**config.mk**
```make
export PLATFORM = asap7
export DESIGN_NAME = tdc_gpx_bus_interface_flat
export DESIGN_NICKNAME = d
export VERILOG_FILES = /design/src/rtl/tdc_gpx_bus_interface_if.sv /design/src/rtl/tdc_gpx_bus_interface.sv /design/src/flat_wrapper.sv
export SDC_FILE = /design/constraint.sdc
export NUM_CORES = 1
export LEC_CHECK = 0
export BUFFER_PORTS_ARGS = -buffer_cell BUFx4_ASAP7_75t_R
export CAP_MARGIN = 25
export CORE_MARGIN = 1.5
export CORE_UTILIZATION = 50
export CORNER = TC
export CTS_BUF_LIST = BUFx8_ASAP7_75t_R
export CTS_CLUSTER_DIAMETER = 50
export DETAILED_ROUTE_END_ITERATION = 8
export GPL_ROUTABILITY_DRIVEN = 0
export HOLD_SLACK_MARGIN = 12.0
export PLACE_DENSITY_LB_ADDON = 0.1
export SLEW_MARGIN = 20
export SYNTH_ARGS = -nofsm -noshare
export SYNTH_HDL_FRONTEND = slang
export SYNTH_SLANG_ARGS = --single-unit
```
**constraint.sdc**
```tcl
# times in ps, capacitances in fF
create_clock -name clk -period 217 [get_ports clk]
set_clock_uncertainty 5 [all_clocks]
set_input_delay 43.4 -clock clk [delete_from_list [all_inputs] [get_ports clk]]
set_output_delay 43.4 -clock clk [all_outputs]
set_load 2 [all_outputs]
```
**src/rtl/tdc_gpx_bus_interface_if.sv**
```systemverilog
// Controller-side handshake and TDC-GPX pin bundle for the bus responder.
interface tdc_gpx_bus_interface_if;
  localparam int unsigned ADR_W = 4;
  localparam int unsigned DAT_W = 28;

  // Controller strobe side
  logic             rw_mem_op;
  logic             rw_read_write;
  logic [ADR_W-1:0] rw_addr;
  logic [DAT_W-1:0] rw_data_in;
  logic             rw_ready;
  logic [DAT_W-1:0] rw_data_out;
  logic             rw_data_ready;
  logic             op_dropped;

  // Chip pin side (toward pad tristates)
  logic [ADR_W-1:0] tdc_adr;
  logic [DAT_W-1:0] tdc_d_out;
  logic             tdc_d_oe;
  logic [DAT_W-1:0] tdc_d_in;
  logic             tdc_csn;
  logic             tdc_rdn;
  logic             tdc_wrn;
  logic             tdc_oen;

  // Bus responder view
  modport slave (
    input  rw_mem_op, rw_read_write, rw_addr, rw_data_in, tdc_d_in,
    output rw_ready, rw_data_out, rw_data_ready, op_dropped,
           tdc_adr, tdc_d_out, tdc_d_oe, tdc_csn, tdc_rdn, tdc_wrn, tdc_oen
  );

  // Core controller / pad view
  modport master (
    output rw_mem_op, rw_read_write, rw_addr, rw_data_in, tdc_d_in,
    input  rw_ready, rw_data_out, rw_data_ready, op_dropped,
           tdc_adr, tdc_d_out, tdc_d_oe, tdc_csn, tdc_rdn, tdc_wrn, tdc_oen
  );
endinterface

```
**src/rtl/tdc_gpx_bus_interface.sv**
```systemverilog
// TDC-GPX asynchronous bus responder: turns one-cycle memory-op strobes into
// timed SETUP/STROBE/HOLD/RECOVER pin cycles. Pins are registered from the
// current state, so they trail the FSM state by one clock.
module tdc_gpx_bus_interface #(
  parameter int unsigned T_SETUP   = 1,
  parameter int unsigned T_PULSE   = 2,
  parameter int unsigned T_HOLD    = 1,
  parameter int unsigned T_RECOVER = 2
) (
  input  logic                   clk,
  input  logic                   reset,
  tdc_gpx_bus_interface_if.slave bus
);

  localparam int unsigned CNT_W = 4;
  localparam int unsigned ADR_W = 4;
  localparam int unsigned DAT_W = 28;

  localparam logic [CNT_W-1:0] SETUP_LD   = CNT_W'(T_SETUP - 1);
  localparam logic [CNT_W-1:0] PULSE_LD   = CNT_W'(T_PULSE - 1);
  localparam logic [CNT_W-1:0] HOLD_LD    = CNT_W'(T_HOLD - 1);
  localparam logic [CNT_W-1:0] RECOVER_LD = CNT_W'(T_RECOVER - 1);

  typedef enum logic [2:0] {
    ST_IDLE    = 3'd0,
    ST_SETUP   = 3'd1,
    ST_STROBE  = 3'd2,
    ST_HOLD    = 3'd3,
    ST_RECOVER = 3'd4
  } state_e;

  state_e           state_q, state_d;
  logic [CNT_W-1:0] cnt_q, cnt_d;

  // Latched operation
  logic             rd_q, rd_d;
  logic [ADR_W-1:0] addr_q, addr_d;
  logic [DAT_W-1:0] data_q, data_d;
  logic [DAT_W-1:0] cap_q, cap_d;

  // Controller-facing outputs
  logic             rw_ready_q, rw_ready_d;
  logic [DAT_W-1:0] rw_data_out_q, rw_data_out_d;
  logic             rw_data_ready_q, rw_data_ready_d;
  logic             op_dropped_q, op_dropped_d;

  // Pin outputs
  logic [ADR_W-1:0] tdc_adr_q, tdc_adr_d;
  logic [DAT_W-1:0] tdc_d_out_q, tdc_d_out_d;
  logic             tdc_d_oe_q, tdc_d_oe_d;
  logic             tdc_csn_q, tdc_csn_d;
  logic             tdc_rdn_q, tdc_rdn_d;
  logic             tdc_wrn_q, tdc_wrn_d;
  logic             tdc_oen_q, tdc_oen_d;

  // Decoded helpers
  logic last_c;
  logic active_c;
  logic first_rec_c;
  logic accept_c;

  assign last_c      = (cnt_q == '0);
  assign active_c    = (state_q == ST_SETUP) || (state_q == ST_STROBE) ||
                       (state_q == ST_HOLD);
  assign first_rec_c = (state_q == ST_RECOVER) && (cnt_q == RECOVER_LD);
  assign accept_c    = (state_q == ST_IDLE) && bus.rw_mem_op;

  // FSM state and phase counter register
  always_ff @(posedge clk) begin
    if (reset) begin
      state_q <= ST_IDLE;
      cnt_q   <= '0;
    end else begin
      state_q <= state_d;
      cnt_q   <= cnt_d;
    end
  end

  // Next state: each phase runs until the down-counter reaches zero
  always_comb begin
    state_d = state_q;
    cnt_d   = last_c ? cnt_q : cnt_q - CNT_W'(1);
    unique case (state_q)
      ST_IDLE: begin
        cnt_d = '0;
        if (bus.rw_mem_op) begin
          state_d = ST_SETUP;
          cnt_d   = SETUP_LD;
        end
      end
      ST_SETUP: begin
        if (last_c) begin
          state_d = ST_STROBE;
          cnt_d   = PULSE_LD;
        end
      end
      ST_STROBE: begin
        if (last_c) begin
          state_d = ST_HOLD;
          cnt_d   = HOLD_LD;
        end
      end
      ST_HOLD: begin
        if (last_c) begin
          state_d = ST_RECOVER;
          cnt_d   = RECOVER_LD;
        end
      end
      ST_RECOVER: begin
        if (last_c) begin
          state_d = ST_IDLE;
          cnt_d   = '0;
        end
      end
      default: begin
        state_d = ST_IDLE;
        cnt_d   = '0;
      end
    endcase
  end

  // Operation latch, read capture, controller handshake and pin values
  always_comb begin
    rd_d            = rd_q;
    addr_d          = addr_q;
    data_d          = data_q;
    cap_d           = cap_q;
    rw_data_out_d   = rw_data_out_q;
    rw_data_ready_d = 1'b0;
    op_dropped_d    = op_dropped_q;
    tdc_adr_d       = tdc_adr_q;
    tdc_d_out_d     = tdc_d_out_q;

    if (accept_c) begin
      rd_d   = bus.rw_read_write;
      addr_d = bus.rw_addr;
      data_d = bus.rw_data_in;
    end

    // Any strobe outside IDLE is lost; the flag stays up until reset
    if (bus.rw_mem_op && (state_q != ST_IDLE)) begin
      op_dropped_d = 1'b1;
    end

    // Sample the chip data on the final strobe-phase clock
    if ((state_q == ST_STROBE) && last_c && rd_q) begin
      cap_d = bus.tdc_d_in;
    end

    if (first_rec_c && rd_q) begin
      rw_data_out_d   = cap_q;
      rw_data_ready_d = 1'b1;
    end

    // Address and write data hold their last driven value when idle
    if (active_c) begin
      tdc_adr_d = addr_q;
      if (!rd_q) begin
        tdc_d_out_d = data_q;
      end
    end

    // Direction is fixed for the whole access, so OE and OEN never overlap
    tdc_csn_d  = !active_c;
    tdc_d_oe_d = active_c && !rd_q;
    tdc_oen_d  = !(active_c && rd_q);
    tdc_rdn_d  = !((state_q == ST_STROBE) && rd_q);
    tdc_wrn_d  = !((state_q == ST_STROBE) && !rd_q);

    rw_ready_d = (state_d == ST_IDLE);
  end

  // Datapath and output registers
  always_ff @(posedge clk) begin
    if (reset) begin
      rd_q            <= 1'b0;
      addr_q          <= '0;
      data_q          <= '0;
      cap_q           <= '0;
      rw_ready_q      <= 1'b1;
      rw_data_out_q   <= '0;
      rw_data_ready_q <= 1'b0;
      op_dropped_q    <= 1'b0;
      tdc_adr_q       <= '0;
      tdc_d_out_q     <= '0;
      tdc_d_oe_q      <= 1'b0;
      tdc_csn_q       <= 1'b1;
      tdc_rdn_q       <= 1'b1;
      tdc_wrn_q       <= 1'b1;
      tdc_oen_q       <= 1'b1;
    end else begin
      rd_q            <= rd_d;
      addr_q          <= addr_d;
      data_q          <= data_d;
      cap_q           <= cap_d;
      rw_ready_q      <= rw_ready_d;
      rw_data_out_q   <= rw_data_out_d;
      rw_data_ready_q <= rw_data_ready_d;
      op_dropped_q    <= op_dropped_d;
      tdc_adr_q       <= tdc_adr_d;
      tdc_d_out_q     <= tdc_d_out_d;
      tdc_d_oe_q      <= tdc_d_oe_d;
      tdc_csn_q       <= tdc_csn_d;
      tdc_rdn_q       <= tdc_rdn_d;
      tdc_wrn_q       <= tdc_wrn_d;
      tdc_oen_q       <= tdc_oen_d;
    end
  end

  assign bus.rw_ready      = rw_ready_q;
  assign bus.rw_data_out   = rw_data_out_q;
  assign bus.rw_data_ready = rw_data_ready_q;
  assign bus.op_dropped    = op_dropped_q;
  assign bus.tdc_adr       = tdc_adr_q;
  assign bus.tdc_d_out     = tdc_d_out_q;
  assign bus.tdc_d_oe      = tdc_d_oe_q;
  assign bus.tdc_csn       = tdc_csn_q;
  assign bus.tdc_rdn       = tdc_rdn_q;
  assign bus.tdc_wrn       = tdc_wrn_q;
  assign bus.tdc_oen       = tdc_oen_q;

endmodule

```
**src/flat_wrapper.sv**
```systemverilog
// flat-port wrapper written by rule: the top's interface ports become plain ports
module tdc_gpx_bus_interface_flat 
#(
  parameter int unsigned T_SETUP   = 1,
  parameter int unsigned T_PULSE   = 2,
  parameter int unsigned T_HOLD    = 1,
  parameter int unsigned T_RECOVER = 2
)
  (clk, reset, bus_rw_mem_op, bus_rw_read_write, bus_rw_addr, bus_rw_data_in, bus_tdc_d_in, bus_rw_ready, bus_rw_data_out, bus_rw_data_ready, bus_op_dropped, bus_tdc_adr, bus_tdc_d_out, bus_tdc_d_oe, bus_tdc_csn, bus_tdc_rdn, bus_tdc_wrn, bus_tdc_oen);
  tdc_gpx_bus_interface_if bus_i ();
  input  logic clk;
  input  logic reset;
  input wire logic [$bits(bus_i.rw_mem_op)-1:0] bus_rw_mem_op;
  input wire logic [$bits(bus_i.rw_read_write)-1:0] bus_rw_read_write;
  input wire logic [$bits(bus_i.rw_addr)-1:0] bus_rw_addr;
  input wire logic [$bits(bus_i.rw_data_in)-1:0] bus_rw_data_in;
  input wire logic [$bits(bus_i.tdc_d_in)-1:0] bus_tdc_d_in;
  output wire logic [$bits(bus_i.rw_ready)-1:0] bus_rw_ready;
  output wire logic [$bits(bus_i.rw_data_out)-1:0] bus_rw_data_out;
  output wire logic [$bits(bus_i.rw_data_ready)-1:0] bus_rw_data_ready;
  output wire logic [$bits(bus_i.op_dropped)-1:0] bus_op_dropped;
  output wire logic [$bits(bus_i.tdc_adr)-1:0] bus_tdc_adr;
  output wire logic [$bits(bus_i.tdc_d_out)-1:0] bus_tdc_d_out;
  output wire logic [$bits(bus_i.tdc_d_oe)-1:0] bus_tdc_d_oe;
  output wire logic [$bits(bus_i.tdc_csn)-1:0] bus_tdc_csn;
  output wire logic [$bits(bus_i.tdc_rdn)-1:0] bus_tdc_rdn;
  output wire logic [$bits(bus_i.tdc_wrn)-1:0] bus_tdc_wrn;
  output wire logic [$bits(bus_i.tdc_oen)-1:0] bus_tdc_oen;
  assign bus_i.rw_mem_op = bus_rw_mem_op;
  assign bus_i.rw_read_write = bus_rw_read_write;
  assign bus_i.rw_addr = bus_rw_addr;
  assign bus_i.rw_data_in = bus_rw_data_in;
  assign bus_i.tdc_d_in = bus_tdc_d_in;
  assign bus_rw_ready = bus_i.rw_ready;
  assign bus_rw_data_out = bus_i.rw_data_out;
  assign bus_rw_data_ready = bus_i.rw_data_ready;
  assign bus_op_dropped = bus_i.op_dropped;
  assign bus_tdc_adr = bus_i.tdc_adr;
  assign bus_tdc_d_out = bus_i.tdc_d_out;
  assign bus_tdc_d_oe = bus_i.tdc_d_oe;
  assign bus_tdc_csn = bus_i.tdc_csn;
  assign bus_tdc_rdn = bus_i.tdc_rdn;
  assign bus_tdc_wrn = bus_i.tdc_wrn;
  assign bus_tdc_oen = bus_i.tdc_oen;
  tdc_gpx_bus_interface #(.T_SETUP(T_SETUP), .T_PULSE(T_PULSE), .T_HOLD(T_HOLD), .T_RECOVER(T_RECOVER)) u_core (.clk(clk), .reset(reset), .bus(bus_i));
endmodule
```
=== Yosys cells after proc, flatten, opt, wreduce, memory -nomap -nowiden ===
Cells that the tools add are included.

* Register bits after elaboration: 136
* Input port bits: 64
* Output and inout bits: 68
* Logic and storage cells: 58

* $add $sub $neg: 1
* Eq/ne operators: 5
* Mux-type cells: 10
* Bitwise gates (word level): 1
* Reduce and logical (&&, ||, !) cells: 24

{| class="wikitable"
|+ Operators by type and width
! operator !! number
|-
| 3-bit two-way mux || 5
|-
| 3-bit one-hot mux with 5 select lines || 1
|-
| 1-bit logical AND || 10
|-
| 4-bit two-way mux || 2
|-
| 4-bit one-hot mux with 2 select lines || 1
|-
| 3-bit by 2-bit equality test with 1-bit output (second input constant) || 2
|-
| 3-bit zero test || 2
|-
| 1-bit zero test || 5
|-
| 4-bit by 1-bit equality test with 1-bit output (second input constant) || 1
|-
| 4-bit zero test || 1
|-
| 2-bit OR reduction || 2
|-
| 4-bit by 1-bit subtractor with 4-bit output (second input constant) || 1
|-
| 3-bit by 1-bit equality test with 1-bit output (second input constant) || 1
|-
| 3-bit equality test (second input constant) || 1
|-
| 3-bit nonzero test || 1
|-
| 1-bit logical OR || 2
|-
| 2-bit AND reduction || 1
|-
| 1-bit two-way mux || 1
|-
| 1-bit inverter || 1
|}

=== Depth between registers and ports, before layout ===
Gate-level depths: netlist of the first run.

* Depth in word-level cells: 5
* Gate-level depth with buffers: 6

=== Least setup slack after synthesis of the first run ===
No wires, ideal clock.

* Path kind: register to register
* Start: reg u_core.cnt_q[0]
* End: reg u_core.cap_q[22]
* Library setup time: 19.8 ps
* Arrival: 212.6 ps
* Required time: 192.2 ps
* Slack: -20.4 ps
* Stages on the path, launching flop included: 5
* Path through: DFFHQNx1 AND4x1 BUFx2 AND5x1 AO21x1

* Cells in the longest elaborated chain, start to end: 3

{| class="wikitable"
|+ Ends and longest elaborated chain
! element !! line !! source
|-
| from (decl) || tdc_gpx_bus_interface.sv:33 || <nowiki>logic [CNT_W-1:0] cnt_q, cnt_d;</nowiki>
|-
| from (signal assigned) || tdc_gpx_bus_interface.sv:75 || <nowiki>cnt_q <= cnt_d;</nowiki>
|-
| 4-bit zero test || tdc_gpx_bus_interface.sv:62 || <nowiki>assign last_c = (cnt_q == '0);</nowiki>
|-
| 1-bit logical AND (2 in series) || tdc_gpx_bus_interface.sv:146 || <nowiki>if ((state_q == ST_STROBE) && last_c && rd_q) begin</nowiki>
|-
| to (signal assigned) || tdc_gpx_bus_interface.sv:195 || <nowiki>cap_q <= cap_d;</nowiki>
|-
| to (decl) || tdc_gpx_bus_interface.sv:39 || <nowiki>logic [DAT_W-1:0] cap_q, cap_d;</nowiki>
|}

No other way between the ends.
A chain may end at the register's enable or synchronous reset.

=== Final worst setup path of the first run ===
* Start: reg u_core.state_q[2]
* End: reg u_core.rw_data_out_q[8] (netlist: u_core.bus.rw_data_out[8])

* Cells in the longest elaborated chain, start to end: 3

{| class="wikitable"
|+ Ends and longest elaborated chain
! element !! line !! source
|-
| from (decl) || tdc_gpx_bus_interface.sv:32 || <nowiki>state_e state_q, state_d;</nowiki>
|-
| from (signal assigned) || tdc_gpx_bus_interface.sv:74 || <nowiki>state_q <= state_d;</nowiki>
|-
| 3-bit equality test || tdc_gpx_bus_interface.sv:65 || <nowiki>assign first_rec_c = (state_q == ST_RECOVER) && (cnt_q == RECOVER_LD);</nowiki>
|-
| 1-bit logical AND || tdc_gpx_bus_interface.sv:65 ||
|-
| 1-bit logical AND || tdc_gpx_bus_interface.sv:150 || <nowiki>if (first_rec_c && rd_q) begin</nowiki>
|-
| to (signal assigned) || tdc_gpx_bus_interface.sv:197 || <nowiki>rw_data_out_q <= rw_data_out_d;</nowiki>
|-
| to (decl) || tdc_gpx_bus_interface.sv:43 || <nowiki>logic [DAT_W-1:0] rw_data_out_q, rw_data_out_d;</nowiki>
|}

No other way between the ends.

==> out/results.tsv, run 1 <==
stage	metric	value	unit
clock_network	Worst-path clk slew	16	ps
global_routing	largest net degree at the start of global routing	55	
synthesis	synthesized cell area	86.1	µm²
floorplan	Die Wd	16.1	µm
placement	placed cells	845	
floorplan	die area	260	µm²
critical_path	WP buf/inv	1	
global_routing	GRT Residual Overflow	0	
finish	Nets	875	
critical_path	crit path max fanout	17	
finish	fill count	801	
finish	Reg area	39.7	µm²
clock_network	Clk Tree Root Cell	BUFx8	
drt	Vias	6477	
global_routing	Tot GR Track Use	9.20	%
synthesis	top cells by area, synth	DFFHQNx1 46%, AOI211x1 11%, AND5x1 7.6%	
sta	Hold Fails Final Rpt	0	
run	MaxCap Viol Count	0	
sta	actual slew at the worst max-slew pin	113	ps
synthesis	gate count after technology mapping	626	
drt	final WL	1.97	mm
critical_path	CP arrival	274	ps
floorplan	overall die height	16.1	µm
synthesis	register area share after synthesis	46.0	%
sta	post-route setup TNS	-1198	ps
critical_path	critical path's slowest cell	DFFHQNx2	
status	outcome	finished with violations	
finish	area grow syn2layout	38.5	%
min_path	Tightest Hold Check Type	input pin to flip-flop	
drt	First-pass DRT Iterations	4	
sta	Final setup viols	119	
sta	post-layout minimum cycle time	234	ps
synthesis	asr flop ratio synth	0	%
floorplan	core region area	169	µm²
synthesis	Cell variety after synth	27	
critical_path	Worst setup EP type	flip-flop	
clock_network	total CTS buffers	17	
synthesis	ys flop type	DFFHQNx1	
synthesis	Syn Nets	690	
clock_network	CTS tree	done	
placement	PortBufs	131	
drt	vias per cell	7.04	
floorplan	I/O pin count	132	
floorplan	Rows	48	
clock_network	Longest Clk Path Bufs	2	
sta	Final Max Tran Viols	0	
synthesis	count leader, synth	DFFHQNx1	
clock_network	H-Tree Depth	4	
clock_network	Sink Count	136	
drt	Wirelength per Cell	2.14	µm
finish	Final Core Density	70.4	%
critical_path	Top Family by Delay on Critical Path	simple AND/OR/NAND/NOR gates	
floorplan	Initial Utilization	50.9	%
finish	# diodes	0	
critical_path	Worst setup SP type	flip-flop	
synthesis	FF+latch count, synth	136	
finish	Multi-input gate area	43.8	µm²
placement	HPWL after DPL	1.31	mm
synthesis	warnings from Yosys	1	
finish	Non-Filler Instances	920	
status	violated checks	negative setup slack	
drt	ANT nets after route	0	
sta	fin worst setup slack	-16.7	ps
synthesis	Post-Syn Area per Cell	0.138	µm²
drt	Initial DRC Count	143	
synthesis	top post-synthesis cells by count	136 x DFFHQNx1, 109 x INVx1, 56 x AND5x1, 56 x AOI211x1, 51 x BUFx2	
pwr	Pwr Density	19400	nW/µm²
sta	relative slew slack	64.7	%
synthesis	cell taking the most area after synthesis	DFFHQNx1	
finish	share of layout cells above drive strength 1	47.0	%
pwr	maximum vdd drop	6.75	mV
clock_network	Worst-Skew Late Latency	65	ps
critical_path	critical path class	flip-flop to flip-flop	
critical_path	Worst Path Required	258	ps
sta	unrepaired setup endpoints after global routing	yes	
critical_path	worst path cell trace	OR3x1 -> OR4x1 -> BUFx6f -> AOI211x1	
global_routing	first-pass GRT wire length	3.14	mm
drt	Residual DRC	0	
synthesis	Synth top area share	46.0	%
critical_path	CP peak stage delay	77	ps
global_routing	vias in the first global route	6214	
sta	Tcrit/Tclk final	108	%
sta	f_max	4.28	GHz
pwr	LEAKAGE	113	nW
==> power by group <==
part | internal, W | total, W | leakage (nW) | switching, W
sequential | 0.000907 | 0.000961 | 30.3 | 0.0000538
clock | 0.000317 | 0.000607 | 5.56 | 0.000290
combinational | 0.000398 | 0.000743 | 77.5 | 0.000344
total | 0.00162 | 0.00231 | 113 | 0.000688
==> sequential cells by signal, summed over array words and instances (netlist names) <==
register / cells
u_core.bus.rw_data_out: 28
u_core.state_q: 3
u_core.bus.rw_data_ready: 1
u_core.data_q: 28
u_core.bus.tdc_csn: 1
u_core.bus.tdc_adr: 4
u_core.bus.op_dropped: 1
u_core.bus.tdc_oen: 1
u_core.addr_q: 4
u_core.bus.tdc_wrn: 1
u_core.bus.tdc_d_out: 28
u_core.cap_q: 28
u_core.bus.tdc_d_oe: 1
u_core.bus.rw_ready: 1
u_core.cnt_q: 4
u_core.bus.tdc_rdn: 1
u_core.rd_q: 1
==> logic make-up after synthesis <==
logic type | share of synthesized area, %
simple gates | 21.6
flops | 46.0
compound gates | 20.8
xor+xnor | 0.186
buf+inv | 11.4
==> routing by layer <==
| metal | global-route usage [%] | wire [µm] | vias to the layer above |
|---|---|---|---|
| M4 | 3.33 | 170 | 89 |
| M2 | 20.9 | 785 | 3482 |
| M3 | 17.5 | 929 | 331 |
| M5 | 3.12 | 87 | 0 |
| M6 | 0 | 0 | 0 |
| M1 | - | - | 2575 |
| M7 | 0 | 0 | - |
==> cells in the final DEF, fill, tap and decap left out, drive strengths merged <==
cell / netlist / routed
AND2: 3 / 3
OA211: 39 / 39
NAND3: 3 / 3
OAI21: 2 / 2
BUF: 63 / 248
AOI21: 1 / 1
AO21: 34 / 34
OR4: 5 / 5
AOI211: 56 / 56
NAND2: 8 / 8
OA21: 2 / 2
NOR2: 34 / 34
OR2: 33 / 33
DFFHQN: 136 / 136
AND4: 33 / 33
AND5: 56 / 56
OR5: 2 / 2
INV: 109 / 122
AND3: 3 / 3
XNOR2: 1 / 1
OR3: 3 / 3
==> per-stage QoR <==
| stage | hold WS (ps) | setup slack [ps] | total power (W) | instance area [µm²] |
|---|---|---|---|---|
| 2_1_floorplan | 51.5 | -10.4 | 0.00145 | 89.7 |
| 3_3_place_gp | 53.2 | -14.3 | 0.00165 | 106 |
| 3_5_place_dp | 53.1 | -17.8 | 0.00166 | 106 |
| 4_1_cts | 12.3 | -12.1 | 0.00230 | 117 |
| 5_1_grt | 12.1 | -19.7 | 0.00238 | 119 |
| 6_report | 14.7 | -16.7 | 0.00231 | 119 |
==> area by class of cell <==
| cell class | instances | area share, % |
|---|---|---|
| sequential | 136 | 33.3 |
| clock inverter | 13 | 0.807 |
| tap | 96 | 2.35 |
| inverter | 109 | 4.01 |
| multi-input combinational | 318 | 36.7 |
| clock buffer | 19 | 2.79 |
| timing repair buffer | 229 | 20.1 |
==> worst paths after layout <==
| path | start | to | slack (ps) | cells past startpoint |
|---|---|---|---|---|
| worst max-delay path | u_core.state_q[2] | u_core.bus.rw_data_out[8] | -17 | 4 |
| worst min-delay path | bus_rw_data_in[7] | u_core.data_q[7] | 15 | 2 |
| worst max register to register | u_core.state_q[2] | u_core.bus.rw_data_out[8] | -17 | 4 |
| worst min register to register | u_core.bus.tdc_d_out[22] | u_core.bus.tdc_d_out[22] | 54 | 1 |
==> timing repair <==
action / 4_1_cts / 5_1_grt
hold endpoints to repair: 0 / 17
setup endpoints to repair: 120 / 132
hold buffers: 0 / 17
cloned: 7 / 1
pin swaps: 52 / 32
setup buffers: 9 / 9
resized for setup: 50 / 8
Note: power is estimated with default switching activity, not from simulation.
==> run 2: changes to the inputs <==
CELL_PAD_IN_SITES_DETAIL_PLACEMENT = 0   (was not set)
CELL_PAD_IN_SITES_GLOBAL_PLACEMENT = 1   (was not set)
CORE_UTILIZATION = 41   (was 50)
GPL_ROUTABILITY_DRIVEN = not set   (was 0)
==> run 2 against run 1 <==
  * The flow still finishes with violations (negative setup slack)
  * Critical path type unchanged
  * Largest power group unchanged
  * Worst setup slack improved by 3.3 ps
  * Sequential power grew 0.4%
  * Highest routed layer unchanged
  * Register-to-register slack improved by 3 ps
==> out/results.tsv, run 2 (same netlist as run 1, synthesis figures left out) <==
stage	metric	value	unit	change
placement	PortBufs	131		unchanged
global_routing	Tot GR Track Use	7.96	%	-1.2 points
sta	Hold WS	15.7	ps	+1.03 ps
drt	Wirelength per Cell	2.23	µm	+4.1%
finish	# diodes	0		unchanged
drt	Vias	6457		-0.31%
finish	commonest non-fill, non-tap cell in the layout	DFFHQNx1		
sta	actual slew at the worst max-slew pin	78.3	ps	-34.7 ps
clock_network	Worst-Skew Late Latency	63	ps	-2 ps
drt	vias per cell	6.91		-1.8%
min_path	Tightest Hold Check Type	input pin to flip-flop		
critical_path	critical path class	flip-flop to flip-flop		
clock_network	CTS tree	done		
global_routing	vias in the first global route	6137		-1.2%
sta	unrepaired setup endpoints after global routing	yes		
sta	fin worst setup slack	-13.4	ps	+3.32 ps
finish	area grow syn2layout	36.2	%	
status	violated checks	negative setup slack		
clock_network	Sink Count	136		unchanged
critical_path	Worst setup SP type	flip-flop		
sta	f_max	4.34	GHz	+1.4%
pwr	maximum vdd drop	6.41	mV	-5.1%
sta	Final Max Tran Viols	0		unchanged
floorplan	die area	306	µm²	+18%
floorplan	overall die height	17.5	µm	+8.5%
pwr	Pwr Density	19900	nW/µm²	+2.5%
critical_path	CP arrival	281	ps	+7 ps
clock_network	total CTS buffers	17		unchanged
drt	First-pass DRT Iterations	4		unchanged
drt	Residual DRC	0		unchanged
drt	ANT nets after route	0		unchanged
sta	Final setup viols	119		unchanged
floorplan	Rows	53		+10%
finish	Nets	881		+0.69%
critical_path	Reg2Reg Setup Slack	-13	ps	+3 ps
clock_network	Worst-path clk slew	16	ps	about the same
sta	relative slew slack	75.5	%	+11 points
floorplan	Initial Utilization	41.6	%	-9.3 points
critical_path	crit path max fanout	7		-10
drt	M4 wire length	158	µm	-7.1%
finish	commonest cells after routing, fill and taps aside	132 x DFFHQNx1, 130 x BUFx4, 108 x INVx1		
clock_network	Clk Tree Root Cell	BUFx8		
sta	post-layout minimum cycle time	230	ps	-3.32 ps
drt	WL M2	876	µm	+12%
drt	DR WL M3	968	µm	+4.2%
status	outcome	finished with violations		
floorplan	core region area	207	µm²	+22%
clock_network	Longest Clk Path Bufs	2		unchanged
placement	placer's final routability congestion estimate	0.575		
sta	Hold Fails Final Rpt	0		unchanged
finish	share of layout cells above drive strength 1	45.7	%	-1.3 points
run	MaxCap Viol Count	0		unchanged
critical_path	Worst Path Required	268	ps	+10 ps
pwr	Power Total	0.00233	W	+0.82%
global_routing	largest net degree at the start of global routing	29		-47%
sta	Tcrit/Tclk final	106	%	-1.5 points
floorplan	Die Wd	17.5	µm	+8.5%
clock_network	H-Tree Depth	4		unchanged
critical_path	Worst setup EP type	flip-flop		
drt	final WL	2.09	mm	+5.7%
floorplan	I/O pin count	132		unchanged
global_routing	first-pass GRT wire length	3.16	mm	+0.54%
global_routing	GRT Residual Overflow	0		unchanged
pwr	LEAKAGE	113	nW	-0.59%
placement	HPWL after DPL	1.43	mm	+8.8%
drt	Initial DRC Count	105		-27%
-- run 2: power by group --
group	leakage (nW)	internal, W	switching, W	total, W
clock network	5.40	0.000305	0.000295	0.000600
registers	30.4	0.000907	0.0000575	0.000965
logic	76.8	0.000423	0.000342	0.000765
-- run 2: path summary, 6_finish.rpt --
check | start | end | cells past startpoint
hold / removal | bus_rw_data_in[14] | u_core.data_q[14] | 2
hold reg to reg | u_core.bus.tdc_d_out[6] | u_core.bus.tdc_d_out[6] | 1
setup reg to reg | u_core.state_q[1] | u_core.data_q[15] | 5
setup / recovery | u_core.state_q[1] | u_core.data_q[15] | 5
-- run 2: repair_timing --
action | 4_1_cts | 5_1_grt
hold buffers | 7 | 11
gates resized for setup | 19 | 34
endpoints found under the setup margin | 128 | 129
pin swaps | 12 | 37
endpoints found under the hold margin | 7 | 11
setup buffers | 8 | 6
gates cloned | 2 | 6
-- run 2: critical path, cell delays in order (launching register included) --
cell	delay [ps]
DFFHQNx2	73
BUFx3	28
INVx2	8
OR3x2	47
BUFx6f	29
OA211x2	32
-- run 2: cell type report --
cell class | instances | area [µm²]
Fill cell | 1106 | 89.8
Clock buffer | 18 | 3.15
Timing Repair Buffer | 235 | 24.8
Clock inverter | 12 | 0.977
Multi-Input combinational cell | 318 | 40.7
Sequential cell | 136 | 39.7
Inverter | 109 | 4.80
Tap cell | 106 | 3.09
-- run 2: through the flow --
step / worst slack (ps) / utilization (%) / instance area, µm² / setup TNS [ps] / cells
finish: -13.4 / 56.6 / 117 / -971 / 934
floorplan: -10.4 / - / 89.7 / -762 / 626
global placement: -14.3 / 51.9 / 107 / -1217 / 864
CTS: -13.2 / 54.9 / 114 / -553 / 911
detailed placement: -18.5 / 51.9 / 107 / -1566 / 864
global route: -18.0 / 56.6 / 117 / -1637 / 934
-- run 2: metal layers --
metal,GRT usage [%],share of wire [%],vias up
M4,2.76,7.6,96
M3,15.0,46,344
M6,0,0,0
M5,2.52,4.0,0
M2,18.7,42,3432
M7,0,0,-
M1,-,-,2585
==> run 3: changes to the inputs <==
CORE_MARGIN = 1.2   (was 1.5)
==> run 3 against run 2 <==
  * Worst setup slack lost 2.2 ps
  * Routed wire length shrank 7.0%
  * Cell count shrank 1.3%
  * Die area shrank 6.7%
  * Clock-buffer cell count grew 2
  * Clock power grew 4.0%
  * Non-clock buffer count shrank 13
  * Via count shrank 2.1%
  * Flip-flop and latch count is the same
  * The flow still finishes with violations (negative setup slack)
  * Worst hold slack gained 0.70 ps
  * Critical path depth is the same
  * Maximum frequency shrank 0.95%
==> out/results.tsv, run 3 (same netlist as run 1, synthesis figures left out) <==
stage	metric	value	unit	change
status	outcome	finished with violations		
status	violated checks	negative setup slack		
critical_path	Worst setup SP type	flip-flop		
clock_network	Clk Tree Root Cell	BUFx8		
finish	design area	115	µm²	-2.0%
drt	ANT nets after route	0		unchanged
finish	# diodes	0		unchanged
global_routing	Tot GR Track Use	8.26	%	+0.30 points
floorplan	core region area	206	µm²	-0.37%
placement	placer's final routability congestion estimate	0.541		-5.9%
sta	f_max	4.30	GHz	-0.95%
clock_network	CTS tree	done		
clock_network	Longest Clk Path Bufs	2		unchanged
critical_path	Worst Path Required	266	ps	-2 ps
finish	area grow syn2layout	33.5	%	
sta	post-layout minimum cycle time	233	ps	+2.21 ps
global_routing	vias in the first global route	6125		-0.20%
critical_path	worst path cell trace	BUFx6f -> AND4x2 -> BUFx6f -> AND5x1 -> AOI211x1		
critical_path	critical path class	flip-flop to flip-flop		
pwr	maximum vdd drop	6.52	mV	+1.7%
finish	Nets	868		-1.5%
clock_network	Worst-Skew Late Latency	63	ps	about the same
drt	vias per cell	6.85		-0.86%
finish	Final Core Density	55.7	%	-0.92 points
finish	share of layout cells above drive strength 1	44.0	%	-1.7 points
sta	Final setup viols	119		unchanged
floorplan	die area	285	µm²	-6.7%
sta	relative slew slack	77.5	%	+2.0 points
drt	Vias	6319		-2.1%
sta	Tcrit/Tclk final	107	%	+1.0 points
clock_network	total CTS buffers	17		unchanged
critical_path	CP most frequent cell	BUFx6f		
global_routing	GRT Residual Overflow	0		unchanged
critical_path	critical path's slowest cell	DFFHQNx1		
placement	PortBufs	131		unchanged
finish	fill count	1081		-2.3%
drt	First-pass DRT Iterations	4		unchanged
drt	final WL	1.94	mm	-7.0%
floorplan	Die Wd	16.9	µm	-3.4%
placement	HPWL after DPL	1.32	mm	-7.2%
pwr	Pwr Density	20000	nW/µm²	+0.61%
floorplan	I/O pin count	132		unchanged
floorplan	Initial Utilization	41.7	%	+0.16 points
sta	actual slew at the worst max-slew pin	71.9	ps	-6.37 ps
sta	fin worst setup slack	-15.6	ps	-2.21 ps
drt	Residual DRC	0		unchanged
min_path	Tightest Hold Check Type	input pin to flip-flop		
clock_network	H-Tree Depth	4		unchanged
clock_network	Sink Count	136		unchanged
sta	Hold Fails Final Rpt	0		unchanged
pwr	Power Total	0.00230	W	-1.4%
global_routing	first-pass GRT wire length	3.04	mm	-3.9%
placement	pre-CTS setup slack	-14.6	ps	+3.88 ps
critical_path	Reg2Reg Setup Slack	-16	ps	-2 ps
drt	Initial DRC Count	105		unchanged
drt	Wirelength per Cell	2.11	µm	-5.7%
run	MaxCap Viol Count	0		unchanged
global_routing	largest net degree at the start of global routing	34		+17%
finish	commonest cells after routing, fill and taps aside	134 x DFFHQNx1, 132 x BUFx4, 108 x INVx1		
critical_path	CP arrival	281	ps	about the same
floorplan	Rows	53		unchanged
floorplan	overall die height	16.9	µm	-3.4%
placement	DP Area	106	µm²	-0.90%
finish	commonest non-fill, non-tap cell in the layout	DFFHQNx1		
critical_path	crit path max fanout	17		+10
sta	post-route setup TNS	-904	ps	+66.4 ps
pwr	LEAKAGE	109	nW	-3.0%
critical_path	Worst setup EP type	flip-flop		
critical_path	CP peak stage delay	59	ps	-15 ps
sta	unrepaired setup endpoints after global routing	yes		
clock_network	Worst-path clk slew	15	ps	about the same
sta	Final Max Tran Viols	0		unchanged
run 3: worst paths after layout:
path / startpoint / depth (start not counted) / to
worst max register to register: u_core.state_q[1] / 5 / u_core.bus.rw_data_out[9]
worst min register to register: u_core.bus.tdc_d_out[8] / 1 / u_core.bus.tdc_d_out[8]
worst min-delay path: bus_rw_data_in[16] / 2 / u_core.data_q[16]
worst max-delay path: u_core.state_q[1] / 5 / u_core.bus.rw_data_out[9]
run 3: area by class of cell:
| cell class | instances | area [µm²] | share of cell area (%) |
|---|---|---|---|
| Clock inverter | 11 | 0.889 | 0.774 |
| Clock buffer | 20 | 3.50 | 3.04 |
| Multi-Input combinational cell | 318 | 39.8 | 34.7 |
| Timing Repair Buffer | 222 | 23.2 | 20.2 |
| Sequential cell | 136 | 39.7 | 34.5 |
| Tap cell | 106 | 3.09 | 2.69 |
| Inverter | 109 | 4.78 | 4.16 |
run 3: timing repair:
item / CTS / global route
hold buffers: 1 / 25
resized for setup: 6 / 16
endpoints found under the hold margin: 1 / 25
pin swaps: 10 / 13
setup endpoints to repair: 124 / 133
gates cloned: 1 / 1
setup buffers: 0 / 10
run 3: per-layer routing:
layer	global-route usage, %	routed length [µm]
M7	0	0
M6	0	0
M5	2.68	81
M4	3.12	168
M3	15.7	892
M2	19.0	798
run 3: through the flow:
stage / hold WS, ps / std cells
6_report: 16.4 / 922
5_1_grt: 12.1 / 922
4_1_cts: 12.0 / 886
3_5_place_dp: 53.1 / 853
3_3_place_gp: 53.4 / 853
2_1_floorplan: 51.5 / 626
run 3: where the power goes:
part / internal (W) / switching, W / total (W) / leakage, nW
registers: 0.000907 / 0.0000533 / 0.000960 / 30.3
clock network: 0.000332 / 0.000292 / 0.000624 / 5.77
logic: 0.000384 / 0.000328 / 0.000713 / 73.1
run 3: critical path: cells and delay by family, from the launching register on:
kind	cells	cell delay [ps]
simple gates	2	88
flops	1	59
buf+inv	2	53
compound gates	1	13
